### src/rtl/dma_req_pkg.sv
// Shared types and constants for the DMA request agent.
package dma_req_pkg;

    // Agent handshake states
    typedef enum logic [2:0] {
        IDLE = 3'd0,
        REQ  = 3'd1,
        XFER = 3'd2,
        HOLD = 3'd3,
        DONE = 3'd4,
        ERR  = 3'd5
    } state_t;

    // Transfer mode encodings for the mode input
    localparam logic MODE_SINGLE = 1'b0;
    localparam logic MODE_BURST  = 1'b1;

    // Bits needed to hold values 0..max_val inclusive
    function automatic int unsigned width_for(input int unsigned max_val);
        return (max_val < 1) ? 1 : $clog2(max_val + 1);
    endfunction

endpackage

### src/rtl/dma_req_timeout.sv
// Loadable up-counter with synchronous clear, count enable and a terminal
// flag. Used by the agent both as the acknowledge timeout and as the beat
// counter within a burst. Updates on the falling clock edge like the agent.
module dma_req_timeout #(
    parameter int          W    = 5,
    parameter logic [W-1:0] TERM = '1
) (
    input  logic         clk,
    input  logic         rst,
    input  logic         clr,
    input  logic         load,
    input  logic [W-1:0] load_val,
    input  logic         en,
    output logic [W-1:0] cnt,
    output logic         term
);

    logic [W-1:0] cnt_reg;

    // Counter register: clear beats load beats increment
    always_ff @(negedge clk or posedge rst) begin
        if (rst) begin
            cnt_reg <= '0;
        end else if (clr) begin
            cnt_reg <= '0;
        end else if (load) begin
            cnt_reg <= load_val;
        end else if (en) begin
            cnt_reg <= cnt_reg + 1'b1;
        end
    end

    assign cnt  = cnt_reg;
    assign term = (cnt_reg == TERM);

endmodule

### src/rtl/dma_req_agent.sv
// Device-side DMA request/acknowledge agent. Raises dreq for a loaded
// transfer length, counts beats on dack & data_ok, and reports end of
// block, controller early termination (tc), ack timeout and abort.
// All state changes on the falling clock edge to match the controller.
module dma_req_agent
    import dma_req_pkg::*;
#(
    parameter int LEN_W  = 8,
    parameter int BURST  = 4,
    parameter int ACK_TO = 16,
    parameter int TO_W   = 5
) (
    input  logic             clk,
    input  logic             rst,
    input  logic             start,
    input  logic [LEN_W-1:0] len,
    input  logic             mode,
    input  logic             abort,
    input  logic             data_ok,
    input  logic             dack,
    input  logic             tc,
    output logic             dreq,
    output logic             xfer_stb,
    output logic             eop,
    output logic             done,
    output logic             short_done,
    output logic             err,
    output logic             busy,
    output logic [LEN_W-1:0] remaining
);

    localparam int BW = width_for(BURST);

    state_t           state_reg, state_next;
    logic [LEN_W-1:0] remaining_reg, remaining_next;
    logic             mode_reg, mode_next;
    logic             short_reg, short_next;
    logic             zero_done_reg, zero_done_next;

    logic             beat;
    logic             start_ok;
    logic             request_done;
    logic             to_clr, to_en, to_term;
    logic             burst_clr, burst_en, burst_term;
    logic [TO_W-1:0]  to_cnt;
    logic [BW-1:0]    burst_cnt;

    // A start is only honoured when the agent is not mid-transfer
    assign start_ok = start && !abort && (state_reg == IDLE || state_reg == ERR);

    // One beat moves when the controller acknowledges and the FIFO is ready
    assign beat = (state_reg == XFER) && dack && data_ok && !abort;

    // Request ends after one beat in single mode, or after the last burst beat
    assign request_done = (mode_reg == MODE_SINGLE) || burst_term;

    // Acknowledge timeout runs only while waiting in REQ
    assign to_clr = (state_reg != REQ) || dack;
    assign to_en  = (state_reg == REQ);

    // Burst beat count restarts whenever a new acknowledge is granted
    assign burst_clr = (state_reg == REQ) && dack;
    assign burst_en  = beat;

    dma_req_timeout #(
        .W    (TO_W),
        .TERM (TO_W'(ACK_TO - 1))
    ) u_timeout (
        .clk      (clk),
        .rst      (rst),
        .clr      (to_clr),
        .load     (1'b0),
        .load_val ('0),
        .en       (to_en),
        .cnt      (to_cnt),
        .term     (to_term)
    );

    dma_req_timeout #(
        .W    (BW),
        .TERM (BW'(BURST - 1))
    ) u_burst (
        .clk      (clk),
        .rst      (rst),
        .clr      (burst_clr),
        .load     (1'b0),
        .load_val ('0),
        .en       (burst_en),
        .cnt      (burst_cnt),
        .term     (burst_term)
    );

    // Counter values are only consumed through their terminal flags
    logic unused_cnts;
    assign unused_cnts = ^{to_cnt, burst_cnt};

    // State and datapath registers
    always_ff @(negedge clk or posedge rst) begin
        if (rst) begin
            state_reg     <= IDLE;
            remaining_reg <= '0;
            mode_reg      <= MODE_SINGLE;
            short_reg     <= 1'b0;
            zero_done_reg <= 1'b0;
        end else begin
            state_reg     <= state_next;
            remaining_reg <= remaining_next;
            mode_reg      <= mode_next;
            short_reg     <= short_next;
            zero_done_reg <= zero_done_next;
        end
    end

    // Next-state logic: abort wins over tc, which wins over normal flow
    always_comb begin
        state_next     = state_reg;
        remaining_next = remaining_reg;
        mode_next      = mode_reg;
        short_next     = short_reg;
        zero_done_next = 1'b0;

        if (beat && remaining_reg != '0) begin
            remaining_next = remaining_reg - 1'b1;
        end

        if (abort) begin
            state_next     = IDLE;
            remaining_next = '0;
            short_next     = 1'b0;
        end else begin
            case (state_reg)
                IDLE, ERR: begin
                    if (start_ok) begin
                        short_next = 1'b0;
                        if (len != '0) begin
                            remaining_next = len;
                            mode_next      = mode;
                            state_next     = REQ;
                        end else begin
                            // Empty transfer completes immediately without a request
                            zero_done_next = 1'b1;
                            state_next     = IDLE;
                        end
                    end
                end
                REQ: begin
                    if (tc) begin
                        state_next = DONE;
                        short_next = 1'b1;
                    end else if (dack) begin
                        state_next = XFER;
                    end else if (to_term) begin
                        state_next = ERR;
                    end
                end
                XFER: begin
                    if (tc) begin
                        state_next = DONE;
                        short_next = 1'b1;
                    end else if (!dack) begin
                        state_next = REQ;
                    end else if (beat) begin
                        if (remaining_reg == LEN_W'(1)) begin
                            state_next = DONE;
                        end else if (request_done) begin
                            state_next = HOLD;
                        end
                    end
                end
                HOLD: begin
                    if (tc) begin
                        state_next = DONE;
                        short_next = 1'b1;
                    end else begin
                        state_next = REQ;
                    end
                end
                DONE: begin
                    state_next = IDLE;
                    short_next = 1'b0;
                end
                default: begin
                    state_next = IDLE;
                end
            endcase
        end
    end

    // Output decode
    always_comb begin
        dreq       = (state_reg == REQ) || (state_reg == XFER);
        xfer_stb   = beat;
        eop        = beat && (remaining_reg == LEN_W'(1));
        done       = !abort && ((state_reg == DONE) || zero_done_reg);
        short_done = !abort && (state_reg == DONE) && short_reg;
        err        = (state_reg == ERR);
        busy       = (state_reg != IDLE) && (state_reg != ERR);
        remaining  = remaining_reg;
    end

endmodule

### config.mk
export PLATFORM = asap7
export DESIGN_NAME = dma_req_agent
export DESIGN_NICKNAME = d
export VERILOG_FILES = /design/src/rtl/dma_req_pkg.sv /design/src/rtl/dma_req_timeout.sv /design/src/rtl/dma_req_agent.sv
export SDC_FILE = /design/constraint.sdc
export NUM_CORES = 1
export LEC_CHECK = 0
export BUFFER_PORTS_ARGS = -buffer_cell BUFx4_ASAP7_75t_R
export CORE_ASPECT_RATIO = 1.2
export CORE_MARGIN = 1
export CORE_UTILIZATION = 40
export CORNER = WC
export CTS_CLUSTER_DIAMETER = 5
export DETAILED_ROUTE_END_ITERATION = 12
export PLACE_DENSITY = 0.57
export RECOVER_POWER = 50
export SLEW_MARGIN = 20
export SYNTH_ARGS = -nofsm -noshare
export SYNTH_HDL_FRONTEND = slang
export SYNTH_HIERARCHICAL = 1
export SYNTH_MINIMUM_KEEP_SIZE = 0
export SYNTH_SLANG_ARGS = --single-unit
### constraint.sdc
# times in ps, capacitances in fF
create_clock -name clk -period 1040 [get_ports clk]
set_clock_uncertainty 15 [all_clocks]
set_input_delay 208 -clock clk [delete_from_list [all_inputs] [get_ports clk]]
set_output_delay 208 -clock clk [all_outputs]
set_load 0.5 [all_outputs]
* Word level (Yosys, flattened, before mapping)
Cells that the tools add are included.
Storage, ports and cells: register bits after elaboration 22, input port bits 16, output and inout port bits 15, logic and storage cells 87
Operators by class: add/sub/neg operators 3, eq/ne operators 15, multiplexer cells 30, bitwise operators 2, reductions and logical operators 30
Operators by type and width (number):
- 8-bit 2-to-1 mux | 5
- 3-bit 2-to-1 mux | 13
- 8-bit nonzero test | 2
- 1-bit logical AND | 12
- 3-bit one-hot mux with 4 select lines | 1
- 5-bit 2-to-1 mux | 2
- 3-bit by 2-bit == test with 1-bit output (second input constant) | 3
- 8-bit by 1-bit == test with 1-bit output (second input constant) | 1
- 1-bit 2-to-1 mux | 8
- 4-bit AND reduction | 2
- 8-bit by 1-bit subtractor with 8-bit output (second input constant) | 1
- 3-bit == test (second input constant) | 2
- 3-bit by 1-bit != test with 1-bit output (second input constant) | 2
- 3-bit != test (second input constant) | 2
- 6-bit != test (second input constant) | 1
- 5-bit by 1-bit adder with 5-bit output (second input constant) | 1
- 5-bit by 4-bit == test with 1-bit output (second input constant) | 1
- 1-bit logical OR | 5
- 5-bit by 4-bit != test with 1-bit output (second input constant) | 1
- 5-bit != test (second input constant) | 1
- 2-bit nonzero test | 2
- 4-bit nonzero test | 1
- 3-bit by 1-bit adder with 3-bit output (second input constant) | 1
- 3-bit by 1-bit == test with 1-bit output (second input constant) | 1
- 8 further kinds | 9

* Logic depth before layout (Yosys ltp)
Gate-level depths: netlist of run 1.
depth in word-level cells 10, depth in mapped cells 8, depth with buffers taken out 6

* By module
The synthesis of run 1 kept the hierarchy.
Modules (own cells, without submodules):
- dma_req_agent | times used 1, cells each 131, area an instance 16.300 sq um, sequential area each 5.307 sq um
- dma_req_timeout at u_timeout | times used 1, cells each 46, area an instance 5.584 sq um, sequential area each 1.895 sq um
- dma_req_timeout at u_burst | times used 1, cells each 28, area an instance 3.149 sq um, sequential area each 1.137 sq um

==> run_summary.xml, run 1 <==
<?xml version="1.0" encoding="UTF-8"?>
<metrics>
  <group name="layout">
    <metric name="fraction_of_layout_instances_using_a_drive_strength_above_1" unit="">0.4006</metric>
    <metric name="nFillCells" unit="">383</metric>
    <metric name="final_common_cell" unit="">INVx1_ASAP7_75t_R</metric>
    <metric name="layout_common_cells" unit="">51 x INVx1_ASAP7_75t_R, 43 x BUFx2_ASAP7_75t_R, 23 x BUFx4_ASAP7_75t_R, 22 x DFFASRHQNx1_ASAP7_75t_R, 22 x TIEHIx1_ASAP7_75t_R</metric>
    <metric name="antenna_cell_count" unit="">0</metric>
    <metric name="nNetsFinal" unit="">349</metric>
    <metric name="largest_register_ffs" unit="">8</metric>
    <metric name="post_synthesis_to_final_layout_area_growth" unit="%">45.89</metric>
  </group>
  <group name="sta">
    <metric name="timing.final.hold_violations" unit="">0</metric>
    <metric name="pin_slew_with_the_least_headroom_to_its_limit" unit="ps">204.8</metric>
    <metric name="slew-limit-headroom" unit="">0.3599</metric>
    <metric name="setup_viol" unit="">7</metric>
    <metric name="whs" unit="ps">90.10</metric>
    <metric name="grt_setup_unrepaired" unit="">true</metric>
    <metric name="worst_slack" unit="ps">-79.21</metric>
    <metric name="report.final.slew_viol_count" unit="">0</metric>
  </group>
  <group name="cts">
    <metric name="buffer_levels_on_the_longest_clock_path" unit="">2</metric>
    <metric name="cts.sinks" unit="">22</metric>
    <metric name="clk_latency" unit="ps">100</metric>
    <metric name="hold_buffers" unit="">0</metric>
    <metric name="cts.htree.levels" unit="">1</metric>
    <metric name="clk_transition_reported_paths" unit="ps">24</metric>
    <metric name="cts_root_buf" unit="">BUFx2_ASAP7_75t_R</metric>
    <metric name="cts_made_buffers" unit="">3</metric>
    <metric name="tritoncts" unit="">done</metric>
  </group>
  <group name="routing">
    <metric name="route.vias.total" unit="">2271</metric>
    <metric name="drt_m2_wl" unit="um">211</metric>
    <metric name="via_per_inst" unit="">5.764</metric>
    <metric name="total_wirelength_of_the_detailed_routed_design" unit="um">555</metric>
    <metric name="drtIter0Drc" unit="">45</metric>
    <metric name="m3WireLength" unit="um">277</metric>
    <metric name="postRouteAntennaNets" unit="">0</metric>
    <metric name="route.detailed.wl_per_inst" unit="um">1.409</metric>
    <metric name="drc" unit="">0</metric>
    <metric name="first_pass_iters" unit="">5</metric>
    <metric name="m4WireLength" unit="um">40</metric>
  </group>
  <group name="synth">
    <metric name="synth.ff_latch_count" unit="">22</metric>
    <metric name="postSynthAreaPerCell" unit="um^2">0.1221</metric>
    <metric name="yosys.cell_types.count" unit="">35</metric>
    <metric name="synthesis.area" unit="um^2">25.03</metric>
    <metric name="number_of_standard_cells_after_synthesis" unit="">205</metric>
    <metric name="synth_sequential_area_ratio" unit="">0.3331</metric>
    <metric name="synth.yosys.warnings" unit="">34</metric>
  </group>
  <group name="floorplanning">
    <metric name="io_pins" unit="">31</metric>
    <metric name="num_rows" unit="">31</metric>
    <metric name="die_w" unit="um">9.221</metric>
    <metric name="fp.coreArea" unit="um^2">60.11</metric>
    <metric name="start_util" unit="">0.4164</metric>
    <metric name="die_y" unit="um">10.67</metric>
    <metric name="floorplan.die_area" unit="um^2">98.34</metric>
  </group>
  <group name="place">
    <metric name="gp_congestion" unit="">0.5260</metric>
    <metric name="hpwl" unit="um">439.9</metric>
    <metric name="preCtsSetupSlack" unit="ps">-40.97</metric>
    <metric name="io_buffers" unit="">30</metric>
  </group>
  <group name="power_and_ir_drop">
    <metric name="vdd_drop_max" unit="mV">1.065</metric>
    <metric name="leakage" unit="nW">437.1</metric>
    <metric name="power.density" unit="nW/um^2">3389</metric>
  </group>
  <group name="worst_setup_path">
    <metric name="timing.critical_path.max_delay_family" unit="">simple AND/OR/NAND/NOR gates</metric>
    <metric name="setup.worst_path.start_class" unit="">register</metric>
    <metric name="crit_chain" unit="">NAND2x1 &gt; OR4x1 &gt; NOR2x2 &gt; AND2x2 &gt; BUFx6f</metric>
    <metric name="worst_setup_path_end_kind" unit="">output pin</metric>
    <metric name="required" unit="ps">817</metric>
    <metric name="crit_fanout" unit="">4</metric>
    <metric name="worst-setup-path-type" unit="">register to output pin</metric>
    <metric name="timing.critical_path.arrival" unit="ps">896</metric>
    <metric name="critPathMaxStageDelay" unit="ps">93</metric>
    <metric name="crit_slowest_cell" unit="">DFFASRHQNx1_ASAP7_75t_R</metric>
    <metric name="cp_num_buf_inv" unit="">1</metric>
  </group>
  <group name="status">
    <metric name="failing_checks" unit="">setup timing</metric>
    <metric name="outcome" unit="">finished with violations</metric>
  </group>
  <group name="global_route">
    <metric name="grt.m4_usage" unit="">0.02007</metric>
    <metric name="grt_pass1_wl" unit="um">919</metric>
    <metric name="gr-usage-m3" unit="">0.1530</metric>
    <metric name="overflow" unit="">0</metric>
    <metric name="grt_use_total" unit="">0.07169</metric>
    <metric name="global_routing_m2_resource_utilization" unit="">0.1421</metric>
    <metric name="grt_start_max_net_pins" unit="">15</metric>
    <metric name="vias_in_the_first_global_route" unit="">2198</metric>
    <metric name="grt_most_used_layer" unit="">M3</metric>
  </group>
  <group name="flow_run">
    <metric name="timing.max_cap.violations" unit="">0</metric>
  </group>
  <group name="min_path">
    <metric name="hold_class" unit="">register to register</metric>
  </group>
</metrics>
-- cells in the mapped netlist --
cell	n	area, um^2
AND2x2_ASAP7_75t_R	15	1.312
AND3x1_ASAP7_75t_R	13	1.137
AND4x1_ASAP7_75t_R	6	0.6124
AND5x1_ASAP7_75t_R	2	0.2333
AO21x1_ASAP7_75t_R	9	0.7873
AO221x1_ASAP7_75t_R	3	0.4374
AO22x1_ASAP7_75t_R	1	0.1312
AO31x2_ASAP7_75t_R	3	0.6998
AO32x1_ASAP7_75t_R	10	1.166
AO33x2_ASAP7_75t_R	1	0.1458
AOI21x1_ASAP7_75t_R	4	0.4666
BUFx2_ASAP7_75t_R	11	0.8019
BUFx3_ASAP7_75t_R	3	0.2624
BUFx6f_ASAP7_75t_R	2	0.2916
DFFASRHQNx1_ASAP7_75t_R	22	8.340
INVx1_ASAP7_75t_R	35	1.531
INVx2_ASAP7_75t_R	2	0.1166
NAND2x1_ASAP7_75t_R	11	0.9623
NAND3x1_ASAP7_75t_R	1	0.1604
NOR2x1_ASAP7_75t_R	8	0.6998
NOR3x1_ASAP7_75t_R	1	0.1604
OA211x2_ASAP7_75t_R	2	0.2333
OA21x2_ASAP7_75t_R	3	0.3062
OA22x2_ASAP7_75t_R	1	0.1458
OA31x2_ASAP7_75t_R	1	0.2187
OAI21x1_ASAP7_75t_R	2	0.2333
OR2x2_ASAP7_75t_R	2	0.1750
OR3x1_ASAP7_75t_R	7	0.6124
OR3x2_ASAP7_75t_R	1	0.1021
OR4x1_ASAP7_75t_R	10	1.021
OR5x1_ASAP7_75t_R	2	0.2333
TIEHIx1_ASAP7_75t_R	3	0.1312
TIELOx1_ASAP7_75t_R	1	0.04374
XNOR2x2_ASAP7_75t_R	5	0.8019
XOR2x2_ASAP7_75t_R	2	0.3208
-- per-stage QoR --
stage | total power, W | instances | setup TNS (ps) | utilization | instance area (um^2)
floorplan | 0.00007473 | 243 | -105.1 | - | 26.96
global placement | 0.00009010 | 355 | -427.0 | 0.5496 | 33.04
detailed placement | 0.00009004 | 355 | -436.2 | 0.5496 | 33.04
CTS | 0.0001198 | 388 | -455.8 | 0.5988 | 36.00
global route | 0.0001300 | 394 | -536.7 | 0.6076 | 36.52
finish | 0.0001238 | 394 | -408.7 | 0.6076 | 36.52
-- kinds of logic (layout without fill, tap and decap cells) --
kind of cell	Yosys count	in the layout	share of synthesized area
simple gates	79	79	0.2964
buf+inv	53	142	0.1200
compound gates	40	40	0.1986
flops	22	22	0.3331
xor+xnor	7	7	0.04485
other cells	4	42	0.006989
-- worst min-delay path, delay by kind of cell, from the launching register on --
kind,cells,cell delay (ps)
compound gates,1,24
flops,1,88
simple gates,1,17
-- timing repair --
action | 4_1_cts | 5_1_grt
gates resized for setup | 23 | 6
setup buffers | 10 | 9
pin swaps | 9 | 2
setup endpoints to repair | 7 | 11
-- routing by layer --
metal | vias to the layer above | part of all wire
M7 | - | 0
M6 | 0 | 0
M5 | 0 | 0.049
M4 | 33 | 0.072
M3 | 108 | 0.50
M2 | 1217 | 0.38
M1 | 913 | -
-- report_power, final --
| group | internal, W | switching (W) | total (W) | leakage [nW] |
|---|---|---|---|---|
| Combinational | 0.0000416 | 0.0000314 | 0.0000734 | 372 |
| Clock | 0.0000131 | 0.0000119 | 0.0000250 | 20.5 |
| Sequential | 0.0000217 | 0.00000365 | 0.0000254 | 44.4 |
-- worst paths after layout --
kind                                               to                     start  cells past startpoint  slack [ps]
max in group asynchronous      remaining[2]$_DFF_NP0_                       rst                      2         283
max                                               eop  state_reg[0]$_DFFE_NP0P_                      5         -79
min reg2reg                      mode_reg$_DFFE_NP0P_      mode_reg$_DFFE_NP0P_                      2          90
min in group asynchronous  u_burst/cnt[2]$_DFFE_NP0P_                       rst                      2         633
max reg2reg                  state_reg[2]$_DFFE_NP0P_  state_reg[0]$_DFFE_NP0P_                      9         521
min                              mode_reg$_DFFE_NP0P_      mode_reg$_DFFE_NP0P_                      2          90
-- final cells by class --
cell class	count	area, um^2	share of cell area
Timing Repair Buffer	82	7.450	0.2040
Sequential cell	22	8.340	0.2283
Inverter	34	1.575	0.04311
Clock inverter	22	0.9623	0.02635
Tap cell	62	1.808	0.04950
Tie cell	42	1.837	0.05030
Clock buffer	4	0.6561	0.01796
Multi-Input combinational cell	126	13.89	0.3804
Power figures use the tool's default switching activity.
==> run 2: changes to the inputs <==
Settings changed: PLACE_DENSITY 0.57 to 0.58, SYNTH_HIERARCHICAL 1 to not set, SYNTH_MINIMUM_KEEP_SIZE 0 to not set.
==> run_summary.xml, run 2 <==
<?xml version="1.0" encoding="UTF-8"?>
<metrics>
  <group name="status">
    <metric name="outcome" unit="">finished with violations</metric>
    <metric name="failing_checks" unit="">setup timing</metric>
  </group>
  <group name="synth">
    <metric name="yosys.area_share.xor_xnor" unit="">0.07368</metric>
    <metric name="synth_most_common_cell" unit="">DFFASRHQNx1_ASAP7_75t_R</metric>
    <metric name="async_flop_share" unit="">1.000</metric>
    <metric name="main_combinational_cell_family_by_area_after_synthesis" unit="">simple AND/OR/NAND/NOR gates</metric>
    <metric name="yosys.area.top_type" unit="">DFFASRHQNx1_ASAP7_75t_R</metric>
    <metric name="yosys.cell_types.count" unit="">33</metric>
    <metric name="adder_and_majority_cell_fraction_of_the_synthesized_area" unit="">0</metric>
    <metric name="synth_sequential_area_ratio" unit="">0.3763</metric>
    <metric name="synth.yosys.warnings" unit="">1</metric>
    <metric name="postSynthAreaPerCell" unit="um^2">0.1335</metric>
    <metric name="ranking_of_synthesized_cells_by_area" unit="">DFFASRHQNx1_ASAP7_75t_R 38%, AND2x2_ASAP7_75t_R 4.7%, NAND2x1_ASAP7_75t_R 4.7%, AO32x1_ASAP7_75t_R 4.2%, BUFx2_ASAP7_75t_R 3.9%</metric>
    <metric name="synthDominantCellAreaShare" unit="">0.3763</metric>
    <metric name="synth_compound_gate_area_share" unit="">0.1645</metric>
    <metric name="synth-simple-area-share" unit="">0.2803</metric>
    <metric name="list_of_most_frequent_post_synthesis_cells" unit="">22 x DFFASRHQNx1_ASAP7_75t_R, 20 x INVx1_ASAP7_75t_R, 12 x AND2x2_ASAP7_75t_R, 12 x BUFx2_ASAP7_75t_R, 12 x NAND2x1_ASAP7_75t_R</metric>
    <metric name="synth.ff_latch_count" unit="">22</metric>
    <metric name="yosys_most_used_dff" unit="">DFFASRHQNx1_ASAP7_75t_R</metric>
    <metric name="number_of_standard_cells_after_synthesis" unit="">166</metric>
    <metric name="synthesis.area" unit="um^2">22.16</metric>
  </group>
  <group name="place">
    <metric name="io_buffers" unit="">30</metric>
    <metric name="post-place-cells" unit="">294</metric>
    <metric name="dpl_cell_area" unit="um^2">29.34</metric>
    <metric name="gp_congestion" unit="">0.5273</metric>
    <metric name="hpwl" unit="um">376.6</metric>
    <metric name="preCtsSetupSlack" unit="ps">-44.45</metric>
  </group>
  <group name="floorplanning">
    <metric name="floorplan.die_area" unit="um^2">89.29</metric>
    <metric name="io_pins" unit="">31</metric>
    <metric name="start_util" unit="">0.4193</metric>
    <metric name="num_rows" unit="">29</metric>
    <metric name="die_w" unit="um">8.794</metric>
    <metric name="fp.coreArea" unit="um^2">52.85</metric>
    <metric name="die_y" unit="um">10.15</metric>
  </group>
  <group name="worst_setup_path">
    <metric name="setup.worst_path.start_class" unit="">register</metric>
    <metric name="required" unit="ps">817</metric>
    <metric name="crit_fanout" unit="">4</metric>
    <metric name="worst-setup-path-type" unit="">register to output pin</metric>
    <metric name="timing.critical_path.arrival" unit="ps">914</metric>
    <metric name="worst_setup_path_end_kind" unit="">output pin</metric>
  </group>
  <group name="global_route">
    <metric name="grt_use_total" unit="">0.07059</metric>
    <metric name="grt.m4_usage" unit="">0.03093</metric>
    <metric name="grt_most_used_layer" unit="">M3</metric>
    <metric name="vias_in_the_first_global_route" unit="">1913</metric>
    <metric name="grt_pass1_wl" unit="um">818</metric>
    <metric name="gr-usage-m3" unit="">0.1486</metric>
    <metric name="grt_start_max_net_pins" unit="">23</metric>
    <metric name="global_routing_m2_resource_utilization" unit="">0.1325</metric>
    <metric name="overflow" unit="">0</metric>
  </group>
  <group name="cts">
    <metric name="cts.sinks" unit="">22</metric>
    <metric name="cts_made_buffers" unit="">3</metric>
    <metric name="tritoncts" unit="">done</metric>
    <metric name="clk_latency" unit="ps">100</metric>
    <metric name="cts.htree.levels" unit="">1</metric>
    <metric name="buffer_levels_on_the_longest_clock_path" unit="">2</metric>
    <metric name="cts_root_buf" unit="">BUFx2_ASAP7_75t_R</metric>
    <metric name="hold_buffers" unit="">0</metric>
    <metric name="clk_transition_reported_paths" unit="ps">24</metric>
  </group>
  <group name="layout">
    <metric name="stdcell_area" unit="um^2">32.13</metric>
    <metric name="fraction_of_layout_instances_using_a_drive_strength_above_1" unit="">0.4322</metric>
    <metric name="post_synthesis_to_final_layout_area_growth" unit="%">45.00</metric>
    <metric name="layout_common_cells" unit="">40 x INVx1_ASAP7_75t_R, 39 x BUFx2_ASAP7_75t_R, 26 x BUFx4_ASAP7_75t_R, 22 x DFFASRHQNx1_ASAP7_75t_R, 22 x TIEHIx1_ASAP7_75t_R</metric>
    <metric name="largest_register_ffs" unit="">8</metric>
    <metric name="final-instance-count-excl-fill" unit="">331</metric>
    <metric name="antenna_cell_count" unit="">0</metric>
    <metric name="final_common_cell" unit="">INVx1_ASAP7_75t_R</metric>
    <metric name="nNetsFinal" unit="">290</metric>
  </group>
  <group name="sta">
    <metric name="grt_setup_unrepaired" unit="">true</metric>
    <metric name="whs" unit="ps">90.56</metric>
    <metric name="timing.final.hold_violations" unit="">0</metric>
    <metric name="pin_slew_with_the_least_headroom_to_its_limit" unit="ps">155.0</metric>
    <metric name="slew-limit-headroom" unit="">0.5156</metric>
    <metric name="worst_slack" unit="ps">-97.31</metric>
    <metric name="report.final.slew_viol_count" unit="">0</metric>
    <metric name="setup_viol" unit="">7</metric>
  </group>
  <group name="flow_run">
    <metric name="timing.max_cap.violations" unit="">0</metric>
  </group>
  <group name="routing">
    <metric name="via_per_inst" unit="">5.831</metric>
    <metric name="drt_m2_wl" unit="um">169</metric>
    <metric name="m3WireLength" unit="um">263</metric>
    <metric name="drtIter0Drc" unit="">29</metric>
    <metric name="m4WireLength" unit="um">45</metric>
    <metric name="drc" unit="">0</metric>
    <metric name="total_wirelength_of_the_detailed_routed_design" unit="um">503</metric>
    <metric name="route.detailed.wl_per_inst" unit="um">1.520</metric>
    <metric name="first_pass_iters" unit="">2</metric>
    <metric name="route.vias.total" unit="">1930</metric>
    <metric name="postRouteAntennaNets" unit="">0</metric>
  </group>
  <group name="power_and_ir_drop">
    <metric name="vdd_drop_max" unit="mV">0.7714</metric>
    <metric name="power.density" unit="nW/um^2">2898</metric>
    <metric name="leakage" unit="nW">397.3</metric>
  </group>
  <group name="min_path">
    <metric name="hold_class" unit="">register to register</metric>
  </group>
</metrics>
[run 2: timing repair]
action | CTS | global route
setup endpoints to repair | 9 | 18
resized for setup | 15 | 7
pin swaps | 5 | 3
setup buffers | 8 | 7
[run 2: kinds of logic (layout without fill, tap and decap cells)]
group | Yosys count | after routing
flops | 22 | 22
simple gates | 63 | 63
buf+inv | 37 | 123
xor+xnor | 10 | 10
compound gates | 33 | 33
other cells | 1 | 22
[run 2: final timing paths]
| check | startpoint | to | slack, ps | depth (start not counted) |
|---|---|---|---|---|
| min | mode_reg$_DFFE_NP0P_ | mode_reg$_DFFE_NP0P_ | 91 | 2 |
| max | state_reg[2]$_DFFE_NP0P_ | eop | -97 | 5 |
| max reg2reg | state_reg[2]$_DFFE_NP0P_ | remaining[7]$_DFF_NP0_ | 555 | 9 |
| min reg2reg | mode_reg$_DFFE_NP0P_ | mode_reg$_DFFE_NP0P_ | 91 | 2 |
| max in group asynchronous | rst | remaining[7]$_DFF_NP0_ | 281 | 3 |
| min in group asynchronous | rst | remaining[0]$_DFF_NP0_ | 686 | 3 |
[run 2: metrics by stage]
step             util  total power, W  TNS [ps]
3_5_place_dp   0.5550      0.00006684    -454.9
4_1_cts        0.6003      0.00009153    -594.3
3_3_place_gp   0.5550      0.00006661    -426.9
6_report       0.6080      0.00009312    -566.2
2_1_floorplan       -      0.00005453    -157.5
5_1_grt        0.6080      0.00009719    -670.5
[run 2: power by group]
group | switching, W | leakage, nW | internal, W | total, W
Combinational | 0.0000200 | 334 | 0.0000269 | 0.0000473
Clock | 0.0000119 | 20.5 | 0.0000131 | 0.0000250
Sequential | 0.00000284 | 42.8 | 0.0000179 | 0.0000208
Total | 0.0000348 | 397 | 0.0000579 | 0.0000931
[run 2: area by class of cell]
type	count	area, um^2
fill	329	20.72
multi-input combinational	106	11.66
sequential	22	8.340
timing repair buffer	76	6.794
tap	58	1.691
inverter	21	1.064
clock inverter	22	0.9623
tie	22	0.9623
clock buffer	4	0.6561
[run 2: routing by layer]
layer  vias to the layer above  share of wire
M7                           -              0
M6                           0              0
M5                           0          0.048
M4                          26          0.089
M3                         100           0.52
M2                        1041           0.34
M1                         763              -
[run 2: critical path: stages, from the launching register on]
cell and delay [ps]:
DFFASRHQNx1_ASAP7_75t_R 101, NAND2x2_ASAP7_75t_R 20, OR5x2_ASAP7_75t_R 104, INVx6_ASAP7_75t_R 20, AND2x4_ASAP7_75t_R 29, BUFx6f_ASAP7_75t_R 21
